--- config.mk ---
export PLATFORM = asap7
export DESIGN_NAME = zapper_hit_detect_flat
export DESIGN_NICKNAME = d
export VERILOG_FILES = /design/src/rtl/zapper_hit_detect_if.sv /design/src/rtl/zapper_hit_detect.sv /design/src/flat_wrapper.sv
export SDC_FILE = /design/constraint.sdc
export NUM_CORES = 1
export LEC_CHECK = 0
export ABC_CLOCK_PERIOD_IN_PS = 710
export BUFFER_PORTS_ARGS = -buffer_cell BUFx2_ASAP7_75t_R
export CAP_MARGIN = 5
export CORE_MARGIN = 3
export CORE_UTILIZATION = 39
export CORNER = WC
export DETAILED_ROUTE_END_ITERATION = 12
export GPL_TIMING_DRIVEN = 0
export PLACE_DENSITY = 0.6
export RECOVER_POWER = 50
export SLEW_MARGIN = 20
export SYNTH_ARGS = -nofsm -noshare
export SYNTH_HDL_FRONTEND = slang
export SYNTH_SLANG_ARGS = --single-unit
export TNS_END_PERCENT = 100
--- constraint.sdc ---
# times in ps, capacitances in fF
create_clock -name clk -period 710 [get_ports clk]
set_input_delay 106.5 -clock clk [delete_from_list [all_inputs] [get_ports clk]]
set_output_delay 106.5 -clock clk [all_outputs]
set_load 0.5 [all_outputs]
--- src/rtl/zapper_hit_detect_if.sv ---
// zapper_hit_detect_if: gun inputs, vga position and pattern_gen/game-facing outputs of the hit detector
interface zapper_hit_detect_if;
  logic       trigger;
  logic       light;
  logic [9:0] row_count;
  logic [9:0] col_count;
  logic       valid;
  logic       blank_req;
  logic       target_req;
  logic       hit;
  logic       miss;
  logic       busy;
  modport master (
    output trigger, light, row_count, col_count, valid,
    input  blank_req, target_req, hit, miss, busy
  );
  modport slave (
    input  trigger, light, row_count, col_count, valid,
    output blank_req, target_req, hit, miss, busy
  );
endinterface

--- src/rtl/zapper_hit_detect.sv ---
// zapper_hit_detect: light-gun two-frame flash sequencer (dark anti-cheat frame, then lit target frame)
module zapper_hit_detect #(
  parameter int DEBOUNCE_CYCLES = 250000,
  parameter int HIT_THRESHOLD   = 64,
  parameter int DARK_TOLERANCE  = 16,
  parameter int CNT_W           = 16
) (
  input logic clk,
  input logic reset,
  zapper_hit_detect_if.slave bus
);
  localparam int DB_W = $clog2(DEBOUNCE_CYCLES + 1);
  typedef enum logic [2:0] {IDLE, ARM, DARK, LIT, RESULT, COOLDOWN} state_t;
  state_t state, state_nx;
  logic [1:0] trig_s, light_s;
  logic db;
  logic [DB_W-1:0] db_cnt;
  logic [CNT_W-1:0] dark_cnt, lit_cnt, lit_nx;
  logic verdict, verdict_nx, clr, press, frame_start, lit_px, db_done;
  assign db_done     = db_cnt == DB_W'(DEBOUNCE_CYCLES - 1);
  assign press       = trig_s[1] & ~db & db_done;
  assign frame_start = bus.row_count == 10'd0 && bus.col_count == 10'd0;
  assign lit_px      = bus.valid & light_s[1];
  assign lit_nx      = lit_cnt + CNT_W'(lit_px && !(&lit_cnt));
  always_ff @(posedge clk or posedge reset) begin
    if (reset) begin
      trig_s  <= '0;
      light_s <= '0;
      db      <= 1'b0;
      db_cnt  <= '0;
    end else begin
      trig_s  <= {trig_s[0], bus.trigger};
      light_s <= {light_s[0], bus.light};
      db      <= (trig_s[1] != db && db_done) ? ~db : db;
      db_cnt  <= (trig_s[1] == db || db_done) ? '0 : db_cnt + DB_W'(1);
    end
  end
  always_ff @(posedge clk or posedge reset) begin
    if (reset) begin
      state    <= IDLE;
      verdict  <= 1'b0;
      dark_cnt <= '0;
      lit_cnt  <= '0;
    end else begin
      state    <= state_nx;
      verdict  <= verdict_nx;
      dark_cnt <= clr ? '0 : dark_cnt + CNT_W'(state == DARK && lit_px && !(&dark_cnt));
      lit_cnt  <= clr ? '0 : (state == LIT ? lit_nx : lit_cnt);
    end
  end
  // LIT verdict uses lit_nx so the frame_start cycle's own sample is included
  always_comb begin
    state_nx   = state;
    verdict_nx = verdict;
    clr        = 1'b0;
    case (state)
      IDLE:     state_nx = press ? ARM : IDLE;
      ARM: if (frame_start) begin
        state_nx = DARK;
        clr      = 1'b1;
      end
      DARK: if (frame_start) begin
        state_nx   = dark_cnt > CNT_W'(DARK_TOLERANCE) ? RESULT : LIT;
        verdict_nx = 1'b0;
      end
      LIT: if (frame_start) begin
        state_nx   = RESULT;
        verdict_nx = lit_nx >= CNT_W'(HIT_THRESHOLD);
      end
      RESULT:   state_nx = COOLDOWN;
      COOLDOWN: state_nx = db ? COOLDOWN : IDLE;
      default:  state_nx = IDLE;
    endcase
  end
  assign bus.blank_req  = state == DARK;
  assign bus.target_req = state == LIT;
  assign bus.hit        = state == RESULT && verdict;
  assign bus.miss       = state == RESULT && !verdict;
  assign bus.busy       = state != IDLE;
endmodule

--- src/flat_wrapper.sv ---
// flat-port wrapper written by rule: the top's interface ports become plain ports
module zapper_hit_detect_flat 
#(
  parameter int DEBOUNCE_CYCLES = 250000,
  parameter int HIT_THRESHOLD   = 64,
  parameter int DARK_TOLERANCE  = 16,
  parameter int CNT_W           = 16
)
  (clk, reset, bus_trigger, bus_light, bus_row_count, bus_col_count, bus_valid, bus_blank_req, bus_target_req, bus_hit, bus_miss, bus_busy);
  zapper_hit_detect_if bus_i ();
  input logic clk;
  input logic reset;
  input wire logic [$bits(bus_i.trigger)-1:0] bus_trigger;
  input wire logic [$bits(bus_i.light)-1:0] bus_light;
  input wire logic [$bits(bus_i.row_count)-1:0] bus_row_count;
  input wire logic [$bits(bus_i.col_count)-1:0] bus_col_count;
  input wire logic [$bits(bus_i.valid)-1:0] bus_valid;
  output wire logic [$bits(bus_i.blank_req)-1:0] bus_blank_req;
  output wire logic [$bits(bus_i.target_req)-1:0] bus_target_req;
  output wire logic [$bits(bus_i.hit)-1:0] bus_hit;
  output wire logic [$bits(bus_i.miss)-1:0] bus_miss;
  output wire logic [$bits(bus_i.busy)-1:0] bus_busy;
  assign bus_i.trigger = bus_trigger;
  assign bus_i.light = bus_light;
  assign bus_i.row_count = bus_row_count;
  assign bus_i.col_count = bus_col_count;
  assign bus_i.valid = bus_valid;
  assign bus_blank_req = bus_i.blank_req;
  assign bus_target_req = bus_i.target_req;
  assign bus_hit = bus_i.hit;
  assign bus_miss = bus_i.miss;
  assign bus_busy = bus_i.busy;
  zapper_hit_detect #(.DEBOUNCE_CYCLES(DEBOUNCE_CYCLES), .HIT_THRESHOLD(HIT_THRESHOLD), .DARK_TOLERANCE(DARK_TOLERANCE), .CNT_W(CNT_W)) u_core (.clk(clk), .reset(reset), .bus(bus_i));
endmodule
==> metrics.md, run 1 <==
| Metric | Value |
|---|---|
| Slew Viols, Final | `0` |
| Psw | `0.03621 mW` |
| Hold Buf Count CTS | `0` |
| Outcome | `finished, final reports clean` |
| IO Count | `30` |
| Power per cell area | `2084 mW/mm^2` |
| Internal Pwr Total | `0.09428 mW` |
| Worst path cell trace | `INVx1 -> OR3x1 -> BUFx2 -> INVx1 -> BUFx2 -> BUFx2` |
| Drt wl/cell | `1.916 um` |
| CP arrival | `519 ps` |
| Worst setup path end | `bus_target_req` |
| Die ar. | `314.3 sq um` |
| Clk buf depth | `2` |
| Total CTS buffers | `9` |
| FF+latch count, synth | `59` |
| CP delay by family, top | `buffers and inverters` |
| First-pass GRT wire length | `1.766 mm` |
| Final GP Congestion | `0.5047` |
| Crit path from | `u_core.state[2]` |
| CP max FO | `10` |
| Post-layout util | `47.56%` |
| ANT cells | `0` |
| P&R area growth vs syn | `17.26%` |
| Largest net degree at the start of global routing | `24` |
| Net Sw Frac | `27.61%` |
| Worst path most repeated cell | `BUFx2` |
| Ys Warns | `1` |
| Max incr delay on CP | `124 ps` |
| Die X-Extent | `17.73 um` |
| Sequential group share of total power | `40.3%` |
| Fin. Hold Viols | `0` |
| Post-Route WL | `1.075 mm` |
| Post-CTS sizing | `0` |
| Final std cells w/o fill | `561` |
| Antenna Nets Post-Route | `0` |
| Logic pwr share | `8.1%` |
| Buffers plus inverters on the worst setup path | `5` |
| Core area | `132.3 sq um` |
| Vias in the first global route | `3518` |
| Placed cells | `545` |
| Grt ovf | `0` |
| Sequential area share after synthesis | `41.68%` |
| Synthesized area | `53.65 sq um` |
| Die Span Y | `17.73 um` |
| Primary FF master, synth | `DFFASRHQNx1` |
| Hold_ws | `13.39 ps` |
| R2R Path End | `u_core.db_cnt[15]` |
| Post-synthesis instance total | `372` |
| Post-synth ARST share | `100.0%` |
| Syn avg cell area | `0.1442 sq um` |
| Insertion delay to the later sink of the worst-skew pair | `91 ps` |
| Share of the synthesized area in the top cell type | `41.68%` |
| Tot Pwr | `0.1311 mW` |
| Crit Path Category | `reg -> out` |
| Yosys cell types | `36` |
| Top cells by area, synth | `DFFASRHQNx1, AND3x1, OR4x1` |
| Slew headroom | `32.06%` |
| Port buffer count | `29` |
| Max-cap check violation count | `0` |
| Peak VDD IR | `0.0009942 V` |
| Post-DP HPWL | `802.9 um` |
| Post-Route Skew | `5.964 ps` |
| Clock network power share | `51.6%` |
| Post-CTS Setup Bufs | `0` |
| Worst-Margin Slew | `217.4 ps` |
| Reg2reg start | `u_core.db_cnt[0]` |
| 1st-iter DRT viols | `96` |
| Clock Sinks | `59` |
| Slowest CP cell | `DFFASRHQNx1` |
| RSZ-0062 raised after global routing | `no` |
| Period minus WS final | `625.1 ps` |
| Worst path depth | `6` |
| Nets | `497` |
| H-tree depth | `3` |
| Fin crit share | `88.05%` |
| Fmax | `1600 MHz` |
| Via count | `3864` |
| Hold WC Path Type | `in -> reg` |
| Setup-failing EPs final | `0` |
| WP data required | `604 ps` |
| # DRC | `0` |
| GRT Util Overall | `4.235%` |
| Setup TNS | `0 ps` |
| Clock slew seen by the registers of the worst setup and hold paths | `30 ps` |
| Post-synth top area cell | `DFFASRHQNx1` |
| 1st-pass router iterations | `3` |
| Share of layout cells above drive strength 1 | `30.61%` |
| Worst r2r path cells | `5` |
| Startpoint Class | `flop` |
| FF-to-FF setup slack | `160 ps` |
| Post-DR vias/cell | `6.888` |
| Cell leakage power | `644.5 nW` |
| Crit end category | `output pin` |
| Clk root buf | `BUFx4` |
| # rows | `42` |
| Initial Util | `40.56%` |
| CTS tree | `built` |
==> stage by stage <==
| step | cell area [sq um] | worst slack (ps) |
|---|---|---|
| 2_1_floorplan | 56.19 | 188.1 |
| 3_3_place_gp | 60.75 | 167.3 |
| 3_5_place_dp | 61.37 | 167.5 |
| 4_1_cts | 63.38 | 81.36 |
| 5_1_grt | 62.91 | 52.66 |
| 6_report | 62.91 | 84.85 |
==> layout by cell type (no fill, tap or decap), types with 3 or more instances in the layout <==
master and instances:
OR2x2 10, NOR3x1 8, OA21x2 14, OR3x1 24
AOI211x1 4, AO31x2 3, OR5x1 11, AOI21x1 5
XOR2x2 5, AND3x2 3, BUFx3 6, DFFASRHQNx1 59
OA211x2 5, XNOR2x2 9, BUFx2 51, AND3x1 27
OR4x1 22, AND2x2 11, AND4x1 9, OA31x2 4
BUFx8 3, INVx1 34, AND5x1 10, OAI21x1 13
NOR2x1 17, TIEHIx1 59, BUFx4 9, AO21x1 14
NAND2x1 12
==> state kept, by name, summed over array words and instances (netlist names) <==
name	cells
u_core.state	3
u_core.db_cnt	18
u_core.dark_cnt	16
u_core.db	1
u_core.lit_cnt	16
u_core.trig_s	2
u_core.verdict	1
u_core.light_s	2
==> worst min-delay path by stage <==
stage                      start           endpoint  slack [ps]  depth (start not counted)
2_1_floorplan  u_core.light_s[0]  u_core.light_s[1]          67                          1
3_3_place_gp    u_core.trig_s[0]   u_core.trig_s[1]          68                          1
3_5_place_dp    u_core.trig_s[0]   u_core.trig_s[1]          70                          1
4_1_cts                bus_light  u_core.light_s[0]          10                          1
5_1_grt              bus_trigger   u_core.trig_s[0]           4                          1
6_report               bus_light  u_core.light_s[0]          13                          1
==> logic make-up (layout without fill, tap and decap cells) <==
kind of cell	count (synthesis)	in the layout	synth area share, %
compound gates	67	67	15.92
xor+xnor	15	15	4.511
buf+inv	60	107	6.467
flops	59	59	41.68
other cells	1	59	0.08152
simple gates	170	170	31.33
==> cells in the mapped netlist (3+ instances only) <==
library cell  number
AND3x1            27
OR4x1             22
AOI211x1           4
BUFx2             20
AOI21x1            5
AND5x1            10
NAND2x1           12
INVx1             34
AND4x1             9
AND3x2             3
NOR3x1             8
OA31x2             4
OR2x2             10
OA21x2            14
AO31x2             3
OR5x1             11
XNOR2x2            9
BUFx3              6
OAI21x1           13
XOR2x2             5
NOR2x1            17
DFFASRHQNx1       59
AND2x2            11
AO21x1            14
OA211x2            5
OR3x1             24
==> area by class of cell <==
| type | instances | area (sq um) |
|---|---|---|
| multi-input combinational | 252 | 27.77 |
| tie | 59 | 2.581 |
| clock inverter | 2 | 0.1604 |
| timing repair buffer | 31 | 2.260 |
| tap | 84 | 2.449 |
| sequential | 59 | 22.37 |
| inverter | 34 | 1.487 |
| clock buffer | 14 | 1.852 |
| buffer | 26 | 1.983 |
| fill | 685 | 69.36 |
==> power by group through the flow <==
stage	Sequential [mW]	Clock, mW	Combinational (mW)
2_1_floorplan	0.0541	0	0.00789
3_3_place_gp	0.0543	0	0.0104
3_5_place_dp	0.0542	0	0.0113
4_1_cts	0.0528	0.0688	0.0113
5_1_grt	0.0530	0.0714	0.0114
6_report	0.0529	0.0677	0.0106
==> worst reg2reg max path, stage delays in order, from the launching register on <==
cell         delay [ps]
DFFASRHQNx1         125
OR5x2               104
OR5x2               110
OR5x1                95
XOR2x2               60
AND2x4               27
==> metal layers <==
| metal | global-route usage [%] | wire, um | vias up |
|---|---|---|---|
| M1 | - | - | 1486 |
| M2 | 10.30 | 468 | 2175 |
| M3 | 7.462 | 490 | 173 |
| M4 | 1.670 | 81 | 28 |
| M5 | 1.272 | 34 | 2 |
| M6 | 0 | 0 | 0 |
| M7 | 0 | 0 | - |
Note: power is estimated with default switching activity, not from simulation.
==> run 2: changes to the inputs <==
PLACE_DENSITY = 0.55   (was 0.6)
==> metrics.md, run 2 (synthesis results as in run 1) <==
| Metric | Value |
|---|---|
| Outcome | `finished, final reports clean` |
| Die ar. | `314.3 sq um` |
| Fin crit share | `88.25%` |
| Via count | `3846` |
| Post-Route WL | `1.080 mm` |
| 1st-iter DRT viols | `113` |
| Vias in the first global route | `3586` |
| Hold WC Path Type | `in -> reg` |
| Crit end category | `output pin` |
| Worst path most repeated cell | `BUFx2` |
| DP Area | `61.38 sq um` |
| Period minus WS final | `626.6 ps` |
| Core area | `132.3 sq um` |
| Final std cells w/o fill | `560` |
| Post-CTS sizing | `0` |
| Die X-Extent | `17.73 um` |
| Nets | `497` |
| Clk root buf | `BUFx4` |
| Post-DR vias/cell | `6.868` |
| Die Span Y | `17.73 um` |
| Slew Viols, Final | `0` |
| Startpoint Class | `flop` |
| IO Count | `30` |
| 1st-pass router iterations | `4` |
| Largest register FFs | `18` |
| Peak VDD IR | `0.0007755 V` |
| Setup-failing EPs final | `0` |
| Buffers plus inverters on the worst setup path | `5` |
| Total CTS buffers | `9` |
| Initial Util | `40.56%` |
| Slew headroom | `41.23%` |
| Post-Route Skew | `7.287 ps` |
| Share of layout cells above drive strength 1 | `30.46%` |
| CP max FO | `10` |
| Power per cell area | `1945 mW/mm^2` |
| H-tree depth | `3` |
| Clk buf depth | `2` |
| Worst path cell trace | `INVx1 -> OR3x1 -> BUFx2 -> INVx1 -> BUFx2 -> BUFx2` |
| Largest registers | `u_core.db_cnt (18), u_core.dark_cnt (16), u_core.lit_cnt (16)` |
| Slowest CP cell | `DFFASRHQNx1` |
| Fmax | `1596 MHz` |
| Hold Buf Count CTS | `0` |
| Fin. Hold Viols | `0` |
| Setup TNS | `0 ps` |
| WP data required | `604 ps` |
| # DRC | `0` |
| Max-cap check violation count | `0` |
| # rows | `42` |
| Antenna Nets Post-Route | `0` |
| Post-DP HPWL | `800.5 um` |
| Largest net degree at the start of global routing | `28` |
| First-pass GRT wire length | `1.742 mm` |
| GRT Util Overall | `4.178%` |
| CP delay by family, top | `buffers and inverters` |
| Post-CTS Setup Bufs | `0` |
| RSZ-0062 raised after global routing | `no` |
| Final Cell Area | `62.55 sq um` |
| Crit Path Category | `reg -> out` |
| Final GP Congestion | `0.5235` |
| CP arrival | `520 ps` |
| Placed cells | `545` |
| Port buffer count | `29` |
| Insertion delay to the later sink of the worst-skew pair | `91 ps` |
| Grt ovf | `0` |
| P&R area growth vs syn | `16.58%` |
| ANT cells | `0` |
| Max incr delay on CP | `124 ps` |
| Clock Sinks | `59` |
| Cell leakage power | `636.9 nW` |
| Drt wl/cell | `1.929 um` |
| Reg with most FFs | `u_core.db_cnt` |
| Most frequent cells in the layout | `DFFASRHQNx1, TIEHIx1, BUFx2` |
| Clock slew seen by the registers of the worst setup and hold paths | `31 ps` |
| Post-layout util | `47.29%` |
| CTS tree | `built` |
| Worst-Margin Slew | `188.1 ps` |
run 2: layout make-up:
cell class / count / area [sq um]
Buffer: 26 / 1.983
Tap cell: 84 / 2.449
Fill cell: 713 / 69.72
Tie cell: 59 / 2.581
Inverter: 34 / 1.487
Multi-Input combinational cell: 252 / 27.77
Clock buffer: 12 / 1.400
Clock inverter: 3 / 0.2479
Sequential cell: 59 / 22.37
Timing Repair Buffer: 31 / 2.260
run 2: path summary, 6_finish.rpt:
check,to,slack (ps),depth (start not counted),start
min in group asynchronous,u_core.db_cnt[7],58,2,reset
worst min register to register,u_core.light_s[1],68,1,u_core.light_s[0]
worst min-delay path,u_core.trig_s[0],14,1,bus_trigger
max in group asynchronous,u_core.lit_cnt[5],355,4,reset
worst max-delay path,bus_target_req,83,6,u_core.state[2]
worst max register to register,u_core.db_cnt[15],164,5,u_core.db_cnt[0]
run 2: metal layers:
layer	wire length (um)	part of all wire [%]	global-route usage [%]	vias up
M4	70	6.5	1.351	46
M2	459	43	9.609	2180
M6	0	0	0	0
M1	-	-	-	1485
M5	49	4.5	1.964	0
M7	0	0	0	-
M3	502	46	7.537	135
run 2: through the flow:
stage / power [mW] / worst slack [ps] / hold slack (ps)
finish: 0.1217 / 83.44 / 13.55
global route: 0.1266 / 54.02 / 5.162
CTS: 0.1236 / 80.30 / 9.948
detailed placement: 0.06561 / 166.0 / 67.79
global placement: 0.06475 / 167.1 / 68.42
floorplan: 0.06194 / 188.1 / 67.23
run 2: power by group:
| part | total (mW) | switching (mW) | leakage [nW] | internal (mW) |
|---|---|---|---|---|
| Combinational | 0.0107 | 0.00603 | 481 | 0.00415 |
| Sequential | 0.0528 | 0.00156 | 127 | 0.0511 |
| Clock | 0.0582 | 0.0286 | 28.2 | 0.0296 |
==> run 3: changes to the inputs <==
CORE_UTILIZATION = 61   (was 39)
PLACE_DENSITY = 0.79   (was 0.55)
==> metrics.md, run 3 (synthesis results as in run 1) <==
| Metric | Value |
|---|---|
| Hold WC Path Type | `in -> reg` |
| Antenna Nets Post-Route | `0` |
| Tot Pwr | `0.1148 mW` |
| Die X-Extent | `15.38 um` |
| R2R Path End | `u_core.db_cnt[15]` |
| Final GP Congestion | `0.5622` |
| Post-layout util | `74.46%` |
| Clock Sinks | `59` |
| ANT cells | `0` |
| Insertion delay to the later sink of the worst-skew pair | `94 ps` |
| Startpoint Class | `flop` |
| Largest register FFs | `18` |
| Setup TNS | `0 ps` |
| Most frequent cells in the layout | `BUFx2, DFFASRHQNx1, TIEHIx1` |
| Port buffer count | `29` |
| Peak VDD IR | `0.0007595 V` |
| Drt wl/cell | `1.840 um` |
| CP arrival | `523 ps` |
| Slew headroom | `15.22%` |
| Die ar. | `236.5 sq um` |
| Die Span Y | `15.38 um` |
| # DRC | `0` |
| Reg with most FFs | `u_core.db_cnt` |
| First-pass GRT wire length | `1.637 mm` |
| Crit path from | `u_core.state[2]` |
| Commonest non-fill, non-tap cell in the layout | `BUFx2` |
| 1st-pass router iterations | `4` |
| CP max FO | `10` |
| IO Count | `30` |
| Largest net degree at the start of global routing | `25` |
| Period minus WS final | `629.9 ps` |
| Grt ovf | `0` |
| RSZ-0062 raised after global routing | `no` |
| Post-Route WL | `1.003 mm` |
| Power per cell area | `1852 mW/mm^2` |
| Slew Viols, Final | `0` |
| Fin. Hold Viols | `0` |
| # rows | `33` |
| Outcome | `finished, final reports clean` |
| Max-cap check violation count | `0` |
| P&R area growth vs syn | `15.52%` |
| Total CTS buffers | `9` |
| Worst setup path end | `bus_target_req` |
| CTS tree | `built` |
| Crit end category | `output pin` |
| FF-to-FF setup slack | `153 ps` |
| Share of layout cells above drive strength 1 | `30.90%` |
| Post-CTS sizing | `0` |
| Post-DR vias/cell | `7.178` |
| Worst Slack Setup Final | `80.12 ps` |
| H-tree depth | `3` |
| DP Worst Slack | `169.5 ps` |
| Post-DP HPWL | `747.4 um` |
| GRT Util Overall | `5.194%` |
| Initial Util | `64.46%` |
| Fin crit share | `88.72%` |
| Nets | `499` |
| Clk buf depth | `2` |
| Reg2reg start | `u_core.db_cnt[0]` |
| Hold_ws | `30.25 ps` |
| Setup-failing EPs final | `0` |
| WP data required | `604 ps` |
| 1st-iter DRT viols | `89` |
| Cell leakage power | `633.4 nW` |
| Post-Route Skew | `9.477 ps` |
| Crit Path Category | `reg -> out` |
| Clk root buf | `BUFx2` |
| Fmax | `1588 MHz` |
| Clock slew seen by the registers of the worst setup and hold paths | `52 ps` |
| Vias in the first global route | `3523` |
| Via count | `3912` |
| Largest registers | `u_core.db_cnt (18), u_core.dark_cnt (16), u_core.lit_cnt (16)` |
| Post-CTS Setup Bufs | `0` |
| Worst-Margin Slew | `271.3 ps` |
| Core area | `83.24 sq um` |
| Worst r2r path cells | `5` |
-- run 3: cell count changes in the layout (fill, tap and decap cells not counted), sizes merged --
| cell | delta |
|---|---|
| INV | +2 |
| BUF | +1 |
-- run 3: final cells by class --
type / instances / area, sq um
timing repair buffer: 33 / 2.406
clock buffer: 11 / 1.035
inverter: 34 / 1.487
tap: 66 / 1.925
fill: 481 / 21.26
multi-input combinational: 252 / 27.77
tie: 59 / 2.581
buffer: 26 / 1.983
sequential: 59 / 22.37
clock inverter: 5 / 0.4228
-- run 3: where the power goes --
group | switching (mW) | internal [mW] | total [mW]
clock | 0.0303 | 0.0211 | 0.0514
combinational | 0.00607 | 0.00426 | 0.0108
sequential | 0.00157 | 0.0508 | 0.0525
-- run 3: worst min-delay path by stage --
stage | from | to | slack (ps) | cells past startpoint
4_1_cts | bus_trigger | u_core.trig_s[0] | 3 | 1
6_report | bus_light | u_core.light_s[0] | 30 | 2
3_3_place_gp | u_core.light_s[0] | u_core.light_s[1] | 68 | 1
2_1_floorplan | u_core.light_s[0] | u_core.light_s[1] | 67 | 1
5_1_grt | bus_light | u_core.light_s[0] | 22 | 2
3_5_place_dp | u_core.trig_s[0] | u_core.trig_s[1] | 68 | 1
-- run 3: repair_timing --
action / CTS / global route
hold endpoints to repair: 0 / 2
endpoints found under the setup margin: 0 / 0
hold buffers: 0 / 2
-- run 3: metal layers --
metal | share of wire (%) | routed length, um | GRT usage, %
M2 | 39 | 391 | 11.92
M3 | 49 | 490 | 10.30
M4 | 8.6 | 86 | 1.216
M5 | 3.5 | 35 | 1.716
M6 | 0 | 0 | 0
M7 | 0 | 0 | 0
-- run 3: worst max-delay path, stage by stage, from the launching register on --
cell and delay (ps):
DFFASRHQNx1 129, INVx1 67, OR3x1 54, BUFx2 50
INVx1 32, BUFx2 57, BUFx2 40
-- run 3: per-stage QoR --
stage / instance area (sq um) / std cells
CTS: 62.18 / 543
global placement: 60.23 / 525
floorplan: 56.19 / 430
finish: 61.98 / 545
detailed placement: 60.73 / 527
global route: 61.98 / 545
